`config.mk`:
```
export PLATFORM = ihp-sg13g2
export DESIGN_NAME = log2_frac_iter
export DESIGN_NICKNAME = d
export VERILOG_FILES = /design/src/rtl/log2_frac_iter.sv
export SDC_FILE = /design/constraint.sdc
export NUM_CORES = 1
export LEC_CHECK = 0
export BUFFER_PORTS_ARGS = -buffer_cell sg13g2_buf_4
export CAP_MARGIN = 40
export CORE_MARGIN = 24
export CORE_UTILIZATION = 37
export CTS_BUF_LIST = sg13g2_buf_8
export DETAILED_ROUTE_END_ITERATION = 10
export SYNTH_ARGS = -nofsm -noshare
export SYNTH_HDL_FRONTEND = slang
export SYNTH_SLANG_ARGS = --single-unit
export TNS_END_PERCENT = 1
```
`constraint.sdc`:
```
create_clock -name clk -period 4.34 [get_ports clk]
set_input_delay 0.217 -clock clk [delete_from_list [all_inputs] [get_ports clk]]
set_output_delay 0.217 -clock clk [all_outputs]
set_load 0.005 [all_outputs]
```
`src/rtl/log2_frac_iter.sv`:
```
// ---------------------------------------------------------------------------
// log2_frac_iter
//
// Purpose:
//   Iterative binary logarithm of a normalised mantissa. The operand is a
//   Q1.(W-1) value in [1,2). The block produces the NBITS fraction bits of
//   log2(operand), one bit per clock, by repeated squaring. Squaring doubles
//   the logarithm, so the integer bit that spills out of each square is the
//   next fraction bit. When that bit is 1 the square is renormalised back
//   into [1,2).
//
//   Configuration macro LOG2_ROUND_EN:
//     undefined (default) - the result is truncated after NBITS squares.
//     defined             - one extra guard square is run. Its bit is added
//                           to the result (round half-up), and the sum
//                           saturates at all-ones.
//
// Ports:
//   clk        rising-edge clock
//   rst        asynchronous reset, active low
//   in_valid   operand present on in_mant
//   in_ready   block is idle and will take an operand
//   in_mant    operand mantissa, MSB is the integer bit (must be 1)
//   out_valid  out_frac / out_err hold a result
//   out_ready  consumer takes the result
//   out_frac   log2 fraction, MSB has weight 2^-1
//   out_err    operand was illegal (integer bit was 0)
// ---------------------------------------------------------------------------
module log2_frac_iter #(
    parameter int W     = 8,
    parameter int NBITS = 8
) (
    input  logic             clk,
    input  logic             rst,
    input  logic             in_valid,
    output logic             in_ready,
    input  logic [W-1:0]     in_mant,
    output logic             out_valid,
    input  logic             out_ready,
    output logic [NBITS-1:0] out_frac,
    output logic             out_err
);

`ifdef LOG2_ROUND_EN
    localparam int STEPS = NBITS + 1;
`else
    localparam int STEPS = NBITS;
`endif
    localparam int CW = $clog2(STEPS + 1);

    typedef enum logic [1:0] {
        IDLE,
        SQUARE,
        DONE
    } state_t;

    state_t             state, state_next;
    logic [W-1:0]       m, m_next;
    logic [CW-1:0]      cnt, cnt_next;
    logic [NBITS-1:0]   frac, frac_next;
    logic               err, err_next;

    logic [2*W-1:0]     prod;
    logic               sq_bit;
    logic [W-1:0]       sq_m;
    logic               last_step;

    // Full-width square of the running mantissa. The product is Q2.(2W-2).
    // Its top bit tells whether the square reached [2,4).
    assign prod      = {{W{1'b0}}, m} * {{W{1'b0}}, m};
    assign sq_bit    = prod[2*W-1];
    assign sq_m      = sq_bit ? prod[2*W-1:W] : prod[2*W-2:W-1];
    assign last_step = (cnt == CW'(STEPS - 1));

    // State and datapath registers. Reset clears everything immediately,
    // which aborts any operation in flight.
    always_ff @(posedge clk or negedge rst) begin
        if (!rst) begin
            state <= IDLE;
            m     <= '0;
            cnt   <= '0;
            frac  <= '0;
            err   <= 1'b0;
        end else begin
            state <= state_next;
            m     <= m_next;
            cnt   <= cnt_next;
            frac  <= frac_next;
            err   <= err_next;
        end
    end

    // Next-state and datapath logic.
    //
    // An illegal operand still passes through one SQUARE cycle so that
    // out_valid rises one edge after acceptance. The err flag makes that
    // cycle a pass-through: no squaring and no bit emission.
    always_comb begin
        state_next = state;
        m_next     = m;
        cnt_next   = cnt;
        frac_next  = frac;
        err_next   = err;

        case (state)
            IDLE: begin
                if (in_valid) begin
                    cnt_next   = '0;
                    frac_next  = '0;
                    state_next = SQUARE;
                    if (in_mant[W-1]) begin
                        m_next   = in_mant;
                        err_next = 1'b0;
                    end else begin
                        err_next = 1'b1;
                    end
                end
            end

            SQUARE: begin
                if (err) begin
                    state_next = DONE;
                end else begin
                    m_next   = sq_m;
                    cnt_next = cnt + 1'b1;
`ifdef LOG2_ROUND_EN
                    // The final square yields the guard bit. It is added,
                    // not shifted in, and the sum is held at all-ones.
                    if (last_step) begin
                        if (sq_bit && (frac != {NBITS{1'b1}}))
                            frac_next = frac + 1'b1;
                    end else begin
                        frac_next = (frac << 1) | NBITS'(sq_bit);
                    end
`else
                    frac_next = (frac << 1) | NBITS'(sq_bit);
`endif
                    if (last_step)
                        state_next = DONE;
                end
            end

            DONE: begin
                if (out_ready)
                    state_next = IDLE;
            end

            default: begin
                state_next = IDLE;
            end
        endcase
    end

    assign in_ready  = (state == IDLE);
    assign out_valid = (state == DONE);
    assign out_frac  = frac;
    assign out_err   = err;

endmodule
```
== Word-level counts from Yosys, hierarchy flattened ==
Cells that the tools add are included.
Cells by class
  add/sub/neg operators: 1
  multipliers: 1
  eq/ne operators: 8
  muxes and demuxes: 17
  bitwise operators: 1
  reduce and logical (&&, ||, !) cells: 6
Operators with widths (count)
  8-bit 2-to-1 mux: 6
  8-bit one-hot mux with 2 select lines: 2
  8-bit by 8-bit multiplier with 16-bit output: 1
  2-bit 2-to-1 mux: 4
  4-bit 2-to-1 mux: 2
  8-bit by 1-bit bitwise OR with 8-bit output: 1
  4-bit one-hot mux with 2 select lines: 1
  2-bit one-hot mux with 3 select lines: 1
  3-bit AND reduction: 2
  4-bit by 1-bit adder with 4-bit output (second input constant): 1
  4-bit by 3-bit equality test with 1-bit output (second input constant): 1
  2-bit by 1-bit inequality test with 1-bit output (second input constant): 2
  2-bit inequality test (second input constant): 2
  4-bit AND reduction: 1
  3-bit inequality test (second input constant): 1
  2-bit by 1-bit equality test with 1-bit output (second input constant): 1
  2-bit equality test (second input constant): 1
  2-bit logical NOT: 1
  2-bit AND reduction: 1
  2-bit nonzero test: 1
  1-bit 2-to-1 mux: 1
Word-level totals
  register bits after elaboration: 23
  input port bits: 12
  output and inout bits: 11
  word-level logic and storage cells: 39

== Depth between registers and ports, before layout ==
  depth in word-level cells: 4
  gate-level depth with buffers: 16

== Least setup slack after synthesis ==
Ideal clock, no wire load.
  kind: register to register
  from: reg m[5]
  to: reg m[0]
  setup time: 138 ps
  arrival time: 1721 ps
  required time: 4202 ps
  path slack: 2480 ps
  stages on the path, launching flop included: 16
  buffers on the path: 4
  period minus slack after synthesis: 1860 ps
  cell sequence: dfrbpq_1 buf_4 buf_4 and4_1 a221oi_1 o21ai_1 o21ai_1 buf_1 or3_1 nor4_1 o21ai_1 buf_2 or2_1 o21ai_1 a21oi_1 a221oi_1
On the way
  cells in the longest elaborated chain, start to end: 4
RTL lines
  start: declaration: RTL line 58  | logic [W-1:0] m, m_next;
  start signal: assignment: RTL line 86  | m <= m_next;
  8-bit by 8-bit multiplier with 16-bit output: RTL line 70  | assign prod = {{W{1'b0}}, m} * {{W{1'b0}}, m};
  8-bit 2-to-1 mux: RTL line 72  | assign sq_m = sq_bit ? prod[2*W-1:W] : prod[2*W-2:W-1];
  8-bit 2-to-1 mux: RTL line 121  | if (err) begin
  8-bit one-hot mux with 2 select lines: RTL line 105  | case (state)
No other way between the ends. The select of a mux whose other input is x is not followed.
A chain may end at the register's enable or synchronous reset.

== Worst setup path in the final report ==
  from: reg m[0]
  to: reg m[4]
Same word-level chain as after synthesis.

==> flow_metrics.tcl <==
set metrics [dict create \
    start_util 0.384 \
    syn_to_final_growth_pct 6.10 \
    dieWidth_um 166 \
    final_layout_size_suffix_gt1_frac 0.0675 \
    grt_pass1_vias 3135 \
    wire_per_inst_um 27.0 \
    drtPass1Iterations 4 \
    timing.setup.tns_ns 0 \
    cts_resized 0 \
    antenna_cells 0 \
    postCtsSetupBuffers 0 \
    synth_area_leaders "dfrbpq_1 22%, o21ai_1 9.6%, nand2_1 5.5%" \
    die_h_um 166 \
    synth_area_mm2 0.00512 \
    yosys.area.top_type "dfrbpq_1" \
    place_ws_ns 1.79 \
    cts_buffer_depth 2 \
    min_path_type "in2reg" \
    post-route-min-period_ns 2.64 \
    wl_um 12400 \
    h-tree-depth 2 \
    arrival_ns 2.64 \
    ctsHoldBuffers 0 \
    drv_fanout 0 \
    path_class "reg2reg" \
    fin_nets 472 \
    cts_tree "built" \
    yosysSeqAreaShare 0.220 \
    finalSetupViolations 0 \
    path_cells "buf_1 > buf_1 > nand2_2 > xnor2_1 > nand4_1 > nand4_1 > xor2_1 > xnor2_1 > xnor2_1 > nand3_1 > nand3_1 > nand3_1 > a22oi_1" \
    max_stage_delay_ns 0.30 \
    max_freq_ghz 0.379 \
    wl_metal3_um 5450 \
    design.core.area_mm2 0.0133 \
    via_per_inst 7.10 \
    synth_top_area_share 0.220 \
    routed-via-count 3258 \
    postSynthAreaPerCell_um2 11.9 \
    route.detailed.drc 0 \
    path_delay_family "XOR/XNOR gates" \
    slew_headroom 0.821 \
    hold_viol 0 \
    clkSinkCount 23 \
    clk_latency_ns 0.14 \
    final_antenna_net_count 0 \
    synth_nets 441 \
    post-route-period-util 0.608 \
    wl_metal2_um 6380 \
    io_buffers 22 \
    hold_slack_ns 0.245 \
    critPathSlowestCell "xnor2_1" \
    maxCapViolCount 0 \
    outcome "completed" \
    tightest_slew_ns 0.450 \
    grt_use_total 0.0595 \
    path_buf_inv 2 \
    rsz0062_at_grt "no" \
    rows 30 \
    dieArea_mm2 0.0274 \
    wl_metal4_um 541 \
    nWellTaps 0 \
    layout_setup_ws_ns 1.70 \
    path_clk_slew_ns 0.03 \
    yosysWarnings 1 \
    worstSetupStartpointType "flop" \
    grt_pass1_wl_um 19800 \
    drtIter0Drc 308 \
    finalClockSkew_ns 0.00212 \
    antenna_found_initial 0 \
    end_kind "flop" \
    synthCells 429 \
    grt_max_degree 9 \
    io_pins 23 \
    ctsRootBufferMaster "buf_8" \
    gp_congestion 0.458 \
    post-dp-hpwl_um 10000 \
    critPathMaxFanout 8 \
    cp.required_ns 4.34 \
    grt-ovfl-total 0 \
    cts_buffers 5 \
    ys_ff_latch 23 \
    ys_types 32 \
    finalMaxSlewViolations 0 \
]
## kinds of logic after synthesis
kind of cell | count (synthesis) | synth area share
xor gates and xnor gates | 21 | 0.0596
DFF | 23 | 0.220
muxes | 5 | 0.0177
and+or+nand+nor | 195 | 0.341
buffers and inverters | 59 | 0.106
AOI/OAI and AO/OA | 126 | 0.255
## cells in the mapped netlist (all sizes together)
| cell type | n |
|---|---|
| a221oi | 16 |
| xor2 | 7 |
| nor2 | 35 |
| nor4 | 3 |
| and3 | 9 |
| a22oi | 23 |
| or3 | 2 |
| inv | 18 |
| nand4 | 11 |
| nand3 | 24 |
| mux2 | 5 |
| or2 | 7 |
| nor2b | 13 |
| a21o | 10 |
| nand2 | 40 |
| nand3b | 4 |
| a21oi | 23 |
| dfrbpq | 23 |
| xnor2 | 14 |
| o21ai | 54 |
| or4 | 1 |
| nand2b | 13 |
| and2 | 15 |
| nor3 | 15 |
| and4 | 3 |
| buf | 41 |
## state kept, by name (all words and copies together) (netlist names)
name	flops
out_frac	8
state	2
out_err	1
cnt	4
m	8
## per-stage QoR
step	area (um^2)	utilization	instances
after floorplan	5120	-	429
after global placement	5310	0.398	453
after detailed placement	5310	0.398	453
after CTS	5430	0.407	459
after global routing	5430	0.407	459
final	5430	0.407	459
## final timing paths
check | startpoint | endpoint | slack [ns] | depth (start not counted)
worst max-delay path | m[0] | m[4] | 1.70 | 13
worst min-delay path | in_mant[7] | out_err | 0.24 | 2
worst max register to register | m[0] | m[4] | 1.70 | 13
worst min register to register | cnt[3] | cnt[3] | 0.30 | 1
max in group asynchronous | rst | m[3] | 3.49 | 3
min in group asynchronous | rst | out_frac[1] | 0.26 | 1
## per-layer routing
metal | part of all wire | track usage | up-vias
Metal1 | - | - | 1593
Metal2 | 0.52 | 0.150 | 1534
Metal3 | 0.44 | 0.0939 | 129
Metal5 | 0.00057 | 0 | -
Metal4 | 0.044 | 0 | 2
## cell usage in the layout (no fill, tap or decap), types with 4 or more instances in the layout
cell type  synthesis  layout
a21o_1            10      10
a21oi_1           23      23
a221oi_1          16      16
a22oi_1           23      23
and2_1            14      14
and3_1             9       9
buf_1             15      43
buf_4             10      22
buf_8              3       5
dfrbpq_1          23      23
inv_1             18      19
mux2_1             5       5
nand2_1           39      39
nand2b_1          13      13
nand3_1           24      24
nand3b_1           4       4
nand4_1           11      11
nor2_1            33      33
nor2b_1           13      13
nor3_1            15      15
o21ai_1           54      54
or2_1              7       7
xnor2_1           14      14
xor2_1             7       7
## cell type report
| cell class | count | area [um^2] |
|---|---|---|
| fill | 894 | 7910 |
| multi-input combinational | 347 | 3450 |
| sequential | 23 | 1130 |
| timing repair buffer | 65 | 631 |
| clock buffer | 5 | 118 |
| inverter | 18 | 98.0 |
| clock inverter | 1 | 5.44 |
Power is left out: the tool's default activity adds up to more than one toggle a clock period on the data nets, which glitch-free logic cannot reach.
